[config.mk]
export PLATFORM = ihp-sg13g2
export DESIGN_NAME = mem_arbiter
export DESIGN_NICKNAME = d
export VERILOG_FILES = /design/src/rtl/mem_arb_pkg.sv /design/src/rtl/mem_arbiter.sv
export SDC_FILE = /design/constraint.sdc
export NUM_CORES = 1
export LEC_CHECK = 0
export BUFFER_PORTS_ARGS = -buffer_cell sg13g2_buf_4
export CELL_PAD_IN_SITES_DETAIL_PLACEMENT = 1
export CELL_PAD_IN_SITES_GLOBAL_PLACEMENT = 1
export CORE_ASPECT_RATIO = 0.6
export CORE_MARGIN = 22
export CORE_UTILIZATION = 34
export CTS_BUF_LIST = sg13g2_buf_4
export DETAILED_ROUTE_END_ITERATION = 16
export HOLD_SLACK_MARGIN = 0.03
export PLACE_DENSITY_LB_ADDON = 0.1
export SLEW_MARGIN = 10
export SYNTH_ARGS = -nofsm -noshare
export SYNTH_HDL_FRONTEND = slang
export SYNTH_SLANG_ARGS = --single-unit
[constraint.sdc]
create_clock -name CLOCK_50 -period 2.1 [get_ports CLOCK_50]
set_clock_uncertainty 0.05 [all_clocks]
set_input_delay 0.315 -clock CLOCK_50 [delete_from_list [all_inputs] [get_ports CLOCK_50]]
set_output_delay 0.315 -clock CLOCK_50 [all_outputs]
set_load 0.02 [all_outputs]
[src/rtl/mem_arb_pkg.sv]
// Shared types and the arbitration pick function for the memory arbiter.
package mem_arb_pkg;

  typedef enum logic [1:0] {
    IDLE  = 2'd0,
    ISSUE = 2'd1,
    WAIT  = 2'd2,
    ACK   = 2'd3
  } state_e;

  typedef enum logic [1:0] {
    OWN_NONE = 2'd0,
    OWN_CPU  = 2'd1,
    OWN_VID  = 2'd2
  } owner_e;

  // Chooses the next owner from the current-cycle requests. cpu_first breaks
  // the tie when both request; the caller decides what that means (starvation
  // bound reached, or video won last time in round-robin mode).
  function automatic owner_e pick_owner(input logic cpu_req,
                                        input logic vid_req,
                                        input logic cpu_first);
    if (cpu_req && vid_req) return cpu_first ? OWN_CPU : OWN_VID;
    else if (cpu_req)       return OWN_CPU;
    else if (vid_req)       return OWN_VID;
    else                    return OWN_NONE;
  endfunction

endpackage

[src/rtl/mem_arbiter.sv]
// Shares one memory port between the CPU and the video fetcher.
// One access at a time: IDLE -> ISSUE -> WAIT (MEM_LAT cycles) -> ACK -> IDLE.
// Default: video wins ties, but after STARVE_MAX consecutive video wins with
// the CPU waiting, the CPU is forced through.
// Define ARB_ROUND_ROBIN_EN to replace that with strict alternation on ties
// (the starvation counter is then not built).
// Handshake: a requester holds req (plus addr/we/wdata) high until it sees its
// one-cycle ack; req high while the FSM is in IDLE is treated as a new request,
// and a req dropped mid-access does not abort the access.
// dbg_state mirrors the FSM state for checkers.
module mem_arbiter
  import mem_arb_pkg::*;
#(
  parameter int ADDR_W     = 16,
  parameter int DATA_W     = 8,
  parameter int MEM_LAT    = 2,
  parameter int STARVE_MAX = 3
) (
  input  logic              CLOCK_50,
  input  logic              reset,
  input  logic              cpu_req,
  input  logic              cpu_we,
  input  logic [ADDR_W-1:0] cpu_addr,
  input  logic [DATA_W-1:0] cpu_wdata,
  output logic              cpu_ack,
  output logic [DATA_W-1:0] cpu_rdata,
  input  logic              vid_req,
  input  logic [ADDR_W-1:0] vid_addr,
  output logic              vid_ack,
  output logic [DATA_W-1:0] vid_rdata,
  output logic              mem_en,
  output logic              mem_we,
  output logic [ADDR_W-1:0] mem_addr,
  output logic [DATA_W-1:0] mem_wdata,
  input  logic [DATA_W-1:0] mem_rdata,
  output logic [1:0]        dbg_state
);

  localparam int LW = $clog2(MEM_LAT + 1);
  localparam logic [LW-1:0] LAT_INIT = LW'(MEM_LAT);
  localparam logic [LW-1:0] LAT_LAST = LW'(1);

  state_e          state;
  owner_e          owner;
  logic            own_we;
  logic [LW-1:0]   lat_cnt;
  logic            cpu_first;
  owner_e          pick;

`ifdef ARB_ROUND_ROBIN_EN
  owner_e          last_grant;

  // Tie-break: whoever won last time loses this time.
  always_comb begin
    cpu_first = (last_grant == OWN_VID);
    pick      = pick_owner(cpu_req, vid_req, cpu_first);
  end
`else
  localparam int SW = (STARVE_MAX > 0) ? $clog2(STARVE_MAX + 1) : 1;
  localparam logic [SW-1:0] STARVE_TOP = SW'(STARVE_MAX);

  logic [SW-1:0]   starve_cnt;

  // Tie-break: video, unless the CPU has been passed over STARVE_MAX times.
  always_comb begin
    cpu_first = (starve_cnt == STARVE_TOP);
    pick      = pick_owner(cpu_req, vid_req, cpu_first);
  end
`endif

  assign dbg_state = state;

  // Access sequencer: arbitration, memory strobe, latency count, data capture, ack.
  always_ff @(posedge CLOCK_50) begin
    if (reset) begin
      state      <= IDLE;
      owner      <= OWN_NONE;
      own_we     <= 1'b0;
      lat_cnt    <= '0;
      cpu_ack    <= 1'b0;
      vid_ack    <= 1'b0;
      cpu_rdata  <= '0;
      vid_rdata  <= '0;
      mem_en     <= 1'b0;
      mem_we     <= 1'b0;
      mem_addr   <= '0;
      mem_wdata  <= '0;
`ifdef ARB_ROUND_ROBIN_EN
      last_grant <= OWN_NONE;
`else
      starve_cnt <= '0;
`endif
    end else begin
      // Strobes and memory-side outputs are only live for one cycle each.
      cpu_ack   <= 1'b0;
      vid_ack   <= 1'b0;
      mem_en    <= 1'b0;
      mem_we    <= 1'b0;
      mem_addr  <= '0;
      mem_wdata <= '0;
      case (state)
        IDLE: begin
          if (pick != OWN_NONE) begin
            owner  <= pick;
            state  <= ISSUE;
            mem_en <= 1'b1;
`ifdef ARB_ROUND_ROBIN_EN
            last_grant <= pick;
`endif
            if (pick == OWN_CPU) begin
              own_we    <= cpu_we;
              mem_we    <= cpu_we;
              mem_addr  <= cpu_addr;
              mem_wdata <= cpu_wdata;
`ifndef ARB_ROUND_ROBIN_EN
              starve_cnt <= '0;
`endif
            end else begin
              own_we    <= 1'b0;
              mem_addr  <= vid_addr;
`ifndef ARB_ROUND_ROBIN_EN
              if (cpu_req && (starve_cnt != STARVE_TOP))
                starve_cnt <= starve_cnt + 1'b1;
`endif
            end
          end
        end
        ISSUE: begin
          lat_cnt <= LAT_INIT;
          state   <= WAIT;
        end
        WAIT: begin
          if (lat_cnt == LAT_LAST) begin
            state <= ACK;
            if (!own_we) begin
              if (owner == OWN_CPU) cpu_rdata <= mem_rdata;
              if (owner == OWN_VID) vid_rdata <= mem_rdata;
            end
            cpu_ack <= (owner == OWN_CPU);
            vid_ack <= (owner == OWN_VID);
          end else begin
            lat_cnt <= lat_cnt - 1'b1;
          end
        end
        ACK: begin
          state <= IDLE;
          owner <= OWN_NONE;
        end
        default: state <= IDLE;
      endcase
    end
  end

endmodule

==> metrics.cfg, run 1 <==
[outcome]
run_status=completed

[global_routing]
grt_max_degree=9
grt.total_usage=0.0568
antenna_found_initial=0
overflow=0
grt_pass1_wl_mm=15.3
first_global_vias=2216

[detailed_routing]
viasPerCell=4.74
vias=1860
wl_mm=9.93
wire_per_inst_um=25.3
antenna_left=0
drc=0
drt_iter0_drc=47
first_pass_iters=4

[placement]
hpwl_mm=8.39
port-buffer-count=98
dpl.cell_count=380
gp_congestion=0.553

[clocking]
postCtsHoldBufs=0
cts.sinks=53
cts_made_buffers=9
clk_latency_ns=0.23
cts_root_buf=buf_4
cts_max_level=3
cts_resized=0
cts_tree=done
path_clk_slew_ns=0.05
cts.path.max_buffers=2
cts_setup_buffers=0

[die]
chipHeight_um=130
tapCellCount=0
dieWidth_um=187
rows=22
coreArea_mm2=0.0119
initial_utilization=0.353
dieArea_mm2=0.0244
ios=99

[worst_setup_path]
crit_slowest_cell=nor4_2
startpoint=dbg_state[1]$_SDFFE_PP0P_
r2r-start=dbg_state[1]$_SDFFE_PP0P_
cp.required_ns=2.16
cp-end-kind=register
start_kind=register
cp_cell_sequence=nand3b_1, nor4_2, nand2_1, a21oi_1
path_class=register to register
critPathMaxFanout=8
slowest_delay_ns=0.42
worstPathArrival_ns=1.34
worst_r2r_path_depth=4
ff2ff_setup_slack_ns=0.82

[synthesis]
syn-instance-count=230
ys_warn_count=1
avgSynthCellArea_um2=18.2
synth.distinct_cells=30
synth_common_cells=nand2_1 (70), dfrbpq_1 (53), a21oi_1 (38)
ys_seq_area_frac=0.619
syn_area_mm2=0.00419
yosysMostFrequentCell=nand2_1
ys.flop_type=dfrbpq_1
synth-seq-cells=53
synth_area_leaders=dfrbpq_1 (62%), nand2_1 (12%), a21oi_1 (8.2%), and2_1 (2.4%), buf_16 (2.2%)
synth_top_area_cell=dfrbpq_1
yosys.area.top_type_share=0.619

[cells_and_area]
regArea_mm2=0.00260
nFillCells=821
num_antenna_cells=0
layout.cells.non_filler=392
multi_input_area_mm2=0.00138
area_growth_pct=44.2
drive_gt1_frac=0.286
final_nets=444

[power]
ir_drop_mv=6.55
leakage_nw=368
power_density_mw_per_mm2=338

[worst_hold_path]
worstHoldPathType=input port to register
min_path_cells=2
worstHoldStart=reset

[sta]
tightest_slew_ns=0.418
timing.setup.tns_ns=0
timing.final.crit_share=0.611
fin_crit_ns=1.28
fanout_violations=0
relSlewSlack=0.833
drv_slew=0
fmaxAchievable_mhz=779
hold_viol=0
finalSetupViolations=0
rsz0062_at_grt=false

[flow_run]
drv_cap=0

stage by stage:
step | util | setup slack [ns] | total power, W | hold slack, ns | cell area [um^2]
floorplan | - | 0.954 | 0.00158 | 0.235 | 4570
global placement | 0.496 | 0.763 | 0.00169 | 0.241 | 5900
detailed placement | 0.496 | 0.739 | 0.00169 | 0.245 | 5900
CTS | 0.508 | 0.768 | 0.00207 | 0.156 | 6050
global route | 0.508 | 0.644 | 0.00212 | 0.137 | 6050
finish | 0.508 | 0.817 | 0.00204 | 0.170 | 6050
worst max-delay path, delay by kind of cell, from the launching register on:
kind	cells	cell delay, ns
flip-flops	1	0.22
AO/OA/AOI/OAI	1	0.09
AND/OR/NAND/NOR	3	0.80
state kept, by name, indices dropped and copies added (netlist names), 2 cells and up:
register	flops
cpu_rdata	8
dbg_state	2
mem_wdata	8
starve_cnt	2
owner	2
vid_rdata	8
mem_addr	16
lat_cnt	2
worst paths after layout:
path,to
setup / recovery,cpu_rdata[0]$_SDFFE_PP0P_
hold / removal,cpu_rdata[7]$_SDFFE_PP0P_
setup reg to reg,cpu_rdata[0]$_SDFFE_PP0P_
hold reg to reg,cpu_rdata[7]$_SDFFE_PP0P_
cell type report:
type | count | share of cell area
flip-flops and latches | 53 | 0.429
repair buffers | 111 | 0.251
multi-input cells | 158 | 0.227
tie cells | 53 | 0.0636
clock buffers | 9 | 0.0216
clock inverters | 3 | 0.00270
inverters | 5 | 0.00450
where the power goes:
group / internal [W] / total [W] / switching (W)
combinational: 0.000113 / 0.000227 / 0.000113
sequential: 0.00142 / 0.00144 / 0.0000189
clock: 0.000162 / 0.000375 / 0.000213
total: 0.00170 / 0.00204 / 0.000345
cell families after synthesis:
logic type	share of synthesized area
buf+inv	0.0515
other cells	0.00173
simple gates	0.222
xor+xnor	0.00346
compound gates	0.102
flops	0.619
routing by layer:
layer | share of wire | track usage | wire length, um
Metal2 | 0.50 | 0.129 | 4990
Metal3 | 0.50 | 0.101 | 4930
Metal4 | 0.0010 | 0 | 10
Metal5 | 0 | 0 | 0
layout by cell type (no fill, tap or decap), types with 2 or more instances in the layout:
| cell type | n |
|---|---|
| nand2_1 | 70 |
| and2_1 | 11 |
| nand3_1 | 2 |
| nand2b_1 | 5 |
| dfrbpq_1 | 53 |
| o21ai_1 | 2 |
| buf_1 | 13 |
| a21o_1 | 2 |
| inv_1 | 8 |
| nor4_2 | 2 |
| nor2_1 | 7 |
| or4_1 | 2 |
| nor2b_1 | 3 |
| tiehi | 53 |
| nor3_1 | 3 |
| a21oi_1 | 38 |
| buf_4 | 107 |
(Power assumes the default switching activity.)
==> inputs of run 2 (changes only) <==
==> constraint.sdc (replaced) <==
create_clock -name CLOCK_50 -period 1 [get_ports CLOCK_50]
set_clock_uncertainty 0.05 [all_clocks]
set_input_delay 0.15 -clock CLOCK_50 [delete_from_list [all_inputs] [get_ports CLOCK_50]]
set_output_delay 0.15 -clock CLOCK_50 [all_outputs]
set_load 0.02 [all_outputs]
==> run 2 against run 1 <==
  * Count of clock-buffer cells in the layout did not move
  * Global-route usage grew 0.42 points
  * Worst hold slack lost 0.13 ns
  * Setup slack worse by 0.80 ns
  * Final area up 17%
  * Power is 120% higher
  * Clock power up 120%
  * Cell count is 16% higher
  * Register-to-register slack worse by 0.80 ns
  * First-iteration DRC count grew 15%
  * Sequential share of layout area shrank 6.3 points
==> metrics.cfg, run 2 (synthesis gave the netlist of run 1 again) <==
[outcome]
run_status=completed

[worst_setup_path]
path_class=register to register
critPathMaxFanout=8  ; unchanged
worstPathArrival_ns=1.05  ; -0.29 ns
cp-end-kind=register
start_kind=register
worst_r2r_path_depth=6  ; +2
cp.required_ns=1.07  ; -1.09 ns

[sta]
rsz0062_at_grt=true
drv_slew=0  ; unchanged
relSlewSlack=0.924  ; +0.0909
finalSetupViolations=0  ; unchanged
hold_viol=0  ; unchanged
tightest_slew_ns=0.190  ; -0.228 ns
timing.setup.tns_ns=0  ; unchanged
fin_crit_ns=0.985  ; -0.298 ns
timing.final.crit_share=0.985  ; +0.374
fmaxAchievable_mhz=1010  ; +30%
fanout_violations=0  ; unchanged

[worst_hold_path]
worstHoldPathType=input port to register
min_path_cells=3  ; +1

[detailed_routing]
vias=2073  ; +11%
drc=0  ; unchanged
wl_mm=10.7  ; +7.6%
antenna_left=0  ; unchanged
viasPerCell=4.56  ; -4.0%
first_pass_iters=4  ; unchanged
drt_iter0_drc=54  ; +15%
wire_per_inst_um=23.5  ; -7.3%

[global_routing]
grt.total_usage=0.0611  ; +0.00424
grt_pass1_wl_mm=16.6  ; +8.4%
grt_max_degree=9  ; unchanged
first_global_vias=2343  ; +5.7%
antenna_found_initial=0  ; unchanged
overflow=0  ; unchanged

[clocking]
cts.path.max_buffers=2  ; unchanged
cts_root_buf=buf_4
cts_max_level=3  ; unchanged
cts_tree=done
clk_latency_ns=0.24  ; about the same
path_clk_slew_ns=0.05  ; about the same
cts.sinks=53  ; unchanged
cts_made_buffers=9  ; unchanged

[power]
p_seq_frac=0.677  ; -0.028
p_clk_frac=0.183  ; about the same
p_comb_frac=0.140  ; +0.029
leakage_nw=319  ; -13%
switching_share=0.173  ; +0.00406
power_w=0.00447  ; +120%
internal_power_w=0.00370  ; +120%
ir_drop_mv=5.80  ; -11%
power_density_mw_per_mm2=630  ; +87%
switching_power_w=0.000773  ; +120%

[die]
dieWidth_um=187  ; unchanged
ios=99  ; unchanged
chipHeight_um=130  ; unchanged
rows=22  ; unchanged
coreArea_mm2=0.0119  ; unchanged
tapCellCount=0  ; unchanged
dieArea_mm2=0.0244  ; unchanged
initial_utilization=0.353  ; unchanged

[cells_and_area]
nFillCells=753  ; -8.3%
multi_input_area_mm2=0.00142  ; +3.6%
drive_gt1_frac=0.308  ; +0.0220
num_antenna_cells=0  ; unchanged
regArea_mm2=0.00260  ; +0.14%
regMostFlops=mem_addr
layout_commonest_cell=buf_4
mostFrequentLayoutCells=buf_4 (109), nand2_1 (61), tiehi (53)
area_growth_pct=69.1
final_nets=504  ; +14%
largest_register_ffs=16  ; unchanged

[placement]
gp_congestion=0.547  ; -1.1%
port-buffer-count=98  ; unchanged
hpwl_mm=8.15  ; -2.8%

[flow_run]
drv_cap=0  ; unchanged

-- run 2: changes by cell type in the layout (fill, tap and decap cells not counted) --
cell and delta:
buf_4 +2, dlygate4sd3_1 +46, nand2_1 -9, a21oi_2 +3, dfrbpq_2 +2, buf_8 +6, nand2_2 +9, dfrbpq_1 -2
a21oi_1 -3, inv_1 +3, buf_2 +6
-- run 2: path summary, 6_finish.rpt --
| kind | endpoint | slack (ns) | start |
|---|---|---|---|
| setup / recovery | mem_addr[9]$_SDFF_PP0_ | 0.01 | starve_cnt[0]$_SDFFE_PP0P_ |
| hold / removal | vid_rdata[2]$_SDFFE_PP0P_ | 0.04 | mem_rdata[2] |
| setup reg to reg | mem_addr[9]$_SDFF_PP0_ | 0.01 | starve_cnt[0]$_SDFFE_PP0P_ |
| hold reg to reg | cpu_rdata[6]$_SDFFE_PP0P_ | 0.25 | cpu_rdata[6]$_SDFFE_PP0P_ |
-- run 2: power by group through the flow --
stage / logic (W) / registers (W) / clock network, W
after floorplan: 0.000223 / 0.00311 / 0
after global placement: 0.000495 / 0.00307 / 0
after detailed placement: 0.000501 / 0.00307 / 0
after CTS: 0.000611 / 0.00303 / 0.000855
after global routing: 0.000685 / 0.00303 / 0.000939
final: 0.000625 / 0.00303 / 0.000818
-- run 2: area by class of cell --
cell class / instances / share of cell area
Multi-Input combinational cell: 158 / 0.201
Tie cell: 53 / 0.0542
Clock buffer: 9 / 0.0184
Timing Repair Buffer: 171 / 0.351
Clock inverter: 6 / 0.00460
Inverter: 5 / 0.00384
Sequential cell: 53 / 0.367
-- run 2: what timing repair did --
| action | CTS | global route |
|---|---|---|
| gates resized for setup | 1 | 17 |
| cloned | 0 | 0 |
| hold endpoints to repair | 28 | 5 |
| hold buffers | 43 | 3 |
| pin swaps | 0 | 5 |
| setup endpoints to repair | 1 | 41 |
| setup buffers | 0 | 2 |
-- run 2: through the flow --
stage	cells	worst slack, ns	hold WS [ns]	util	area, um^2
after floorplan	282	-0.0425	0.191	-	4610
after global placement	392	0.0578	0.240	0.512	6090
after detailed placement	392	0.0135	0.246	0.512	6090
after CTS	450	0.000132	0.0301	0.585	6960
after global routing	455	-0.0525	0.0334	0.596	7090
final	455	0.0147	0.0442	0.596	7090
-- run 2: routing by layer --
layer	wire, um	global-route usage	share of wire
Metal3	4610	0.0955	0.43
Metal4	39	0	0.0036
Metal5	0	0	0
Metal2	6040	0.156	0.57
-- run 2: worst max-delay path, cell delays in order, from the launching register on --
cell and delay (ns):
dfrbpq_1 0.22, and2_1 0.10, o21ai_1 0.14, buf_2 0.13, buf_8 0.08, nand2_1 0.07
a21oi_1 0.08
==> inputs of run 3 (changes only) <==
--- a/config.mk
+++ b/config.mk
@@ -15,6 +15,7 @@
 export DETAILED_ROUTE_END_ITERATION = 16
 export HOLD_SLACK_MARGIN = 0.03
 export PLACE_DENSITY_LB_ADDON = 0.1
+export REMOVE_ABC_BUFFERS = 1
 export SLEW_MARGIN = 10
 export SYNTH_ARGS = -nofsm -noshare
 export SYNTH_HDL_FRONTEND = slang
==> run 3 against run 2 <==
  * The flow now finishes with violations (setup timing)
  * Maximum frequency shrank 3.1%
  * Power grew 1.4%
  * Setup slack lost 0.032 ns
  * Sequential share of layout area shrank 1.1 points
  * Final area grew 3.1%
  * Die area is the same
  * Wire length grew 13%
  * Utilization grew 1.9 points
  * Combinational power grew 13%
  * Sequential power is essentially flat
  * Critical path depth shrank 1
==> metrics.cfg, run 3 (synthesis gave the netlist of run 1 again) <==
[detailed_routing]
antenna_left=0  ; unchanged
drc=0  ; unchanged
wl_mm=12.1  ; +13%
vias=2224  ; +7.3%
wl_metal4_um=47  ; +21%
route.metal3.wl_mm=4.89  ; +6.0%
wire_per_inst_um=26.2  ; +11%
drt_iter0_drc=63  ; +17%
metal2_length_mm=7.16  ; +19%
viasPerCell=4.81  ; +5.7%
first_pass_iters=4  ; unchanged

[power]
leakage_nw=303  ; -4.8%
power_w=0.00453  ; +1.4%
power_density_mw_per_mm2=619  ; -1.7%
ir_drop_mv=11.8  ; +100%

[worst_setup_path]
cp.required_ns=1.07  ; about the same
path_class=register to register
start_kind=register
worstPathArrival_ns=1.09  ; +0.04 ns
slowest_delay_ns=0.28  ; +0.06 ns
cp_cell_sequence=buf_2, or4_2, nor2_2, buf_1, a21o_1
crit_slowest_cell=or4_2
critPathMaxFanout=3  ; -5
cpLargestDelayFamily=simple AND/OR/NAND/NOR gates
cp-end-kind=register
crit_buf_inv=2  ; unchanged

[sta]
fin_ws_ns=-0.0171  ; -0.0319 ns
hold_viol=0  ; unchanged
whs_ns=0.0801  ; +0.0359 ns
rsz0062_at_grt=true
fanout_violations=0  ; unchanged
tightest_slew_ns=0.172  ; -0.0186 ns
timing.final.crit_share=1.02  ; +0.0319
fin_crit_ns=1.02  ; +0.0319 ns
drv_slew=0  ; unchanged
fmaxAchievable_mhz=983  ; -3.1%
relSlewSlack=0.932  ; +0.00740
finalSetupViolations=11  ; +11

[die]
tapCellCount=0  ; unchanged
dieArea_mm2=0.0244  ; unchanged
chipHeight_um=130  ; unchanged
ios=99  ; unchanged
dieWidth_um=187  ; unchanged
initial_utilization=0.353  ; unchanged
rows=22  ; unchanged
coreArea_mm2=0.0119  ; unchanged

[clocking]
cts_max_level=3  ; unchanged
cts_made_buffers=9  ; unchanged
cts.sinks=53  ; unchanged
cts_tree=done
cts.path.max_buffers=2  ; unchanged
cts_root_buf=buf_4
clk_latency_ns=0.24  ; about the same
path_clk_slew_ns=0.05  ; about the same

[global_routing]
overflow=0  ; unchanged
first_global_vias=2435  ; +3.9%
grt.total_usage=0.0649  ; +0.00380
antenna_found_initial=0  ; unchanged
grt_max_degree=9  ; unchanged
grt_pass1_wl_mm=17.8  ; +6.8%

[cells_and_area]
final_nets=514  ; +2.0%
area_growth_pct=74.4
largest_register_ffs=16  ; unchanged
drive_gt1_frac=0.340  ; +0.0321
layout_commonest_cell=buf_4
num_antenna_cells=0  ; unchanged
regMostFlops=mem_addr
mostFrequentLayoutCells=buf_4 (107), nand2_1 (55), tiehi (53)

[worst_hold_path]
worstHoldPathType=input port to register

[outcome]
run_status=finished, violations left
violations=setup timing

[flow_run]
drv_cap=0  ; unchanged

[placement]
port-buffer-count=98  ; unchanged
gp_congestion=0.548  ; +0.20%
hpwl_mm=8.71  ; +6.9%

## run 3: cell types whose count changed in the layout (fill, tap and decap cells not counted), moves of 3 or more
cell           change
a21oi_1            -6
a21oi_2            +6
buf_1              +4
buf_8              +6
dlygate4sd3_1      +3
inv_1              -3
nand2_1            -6
nand2_2            +6
## run 3: final cells by class
type / instances / area (um^2)
Clock buffer: 9 / 131
Clock inverter: 3 / 16.3
Fill cell: 768 / 4580
Inverter: 5 / 27.2
Multi-Input combinational cell: 158 / 1480
Sequential cell: 53 / 2600
Tie cell: 53 / 385
Timing Repair Buffer: 181 / 2670
## run 3: final timing paths
kind,startpoint,end,slack [ns],depth (start not counted)
setup reg to reg,dbg_state[0]$_SDFFE_PP0P_,own_we$_SDFFE_PP0P_,-0.02,5
setup / recovery,dbg_state[0]$_SDFFE_PP0P_,own_we$_SDFFE_PP0P_,-0.02,5
hold / removal,vid_req,owner[1]$_SDFFE_PP0P_,0.08,3
hold reg to reg,vid_rdata[4]$_SDFFE_PP0P_,vid_rdata[4]$_SDFFE_PP0P_,0.25,2
## run 3: power breakdown
part           total, W  internal [W]  switching [W]
combinational  0.000705      0.000403       0.000303
clock          0.000801      0.000341       0.000459
sequential      0.00303       0.00299      0.0000359
total           0.00453       0.00373       0.000798
## run 3: per-stage QoR
step / utilization / setup slack [ns] / setup TNS [ns] / instance area (um^2) / cells
final: 0.615 / -0.0171 / -0.0590 / 7320 / 462
after global placement: 0.516 / -0.00281 / -0.00281 / 6140 / 397
after detailed placement: 0.516 / -0.0431 / -0.341 / 6140 / 397
after global routing: 0.615 / -0.0561 / -1.28 / 7320 / 462
after CTS: 0.594 / -0.0126 / -0.0298 / 7070 / 453
after floorplan: - / -0.223 / -6.25 / 4380 / 269
## run 3: routing by layer
metal	share of wire	up-vias	GRT usage
Metal5	0	-	0
Metal4	0.0039	0	0
Metal3	0.40	16	0.0981
Metal2	0.59	994	0.170
Metal1	-	1214	-
## run 3: what timing repair did
item                       CTS  global route
resized for setup           11            29
hold buffers                44             5
hold endpoints to repair    35             4
pin swaps                    9            15
setup endpoints to repair   24            43
setup buffers                0             4
## run 3: worst min-delay path, stage by stage
cell and delay, ns:
buf_4 0.07, nand3_1 0.05, a21oi_1 0.06
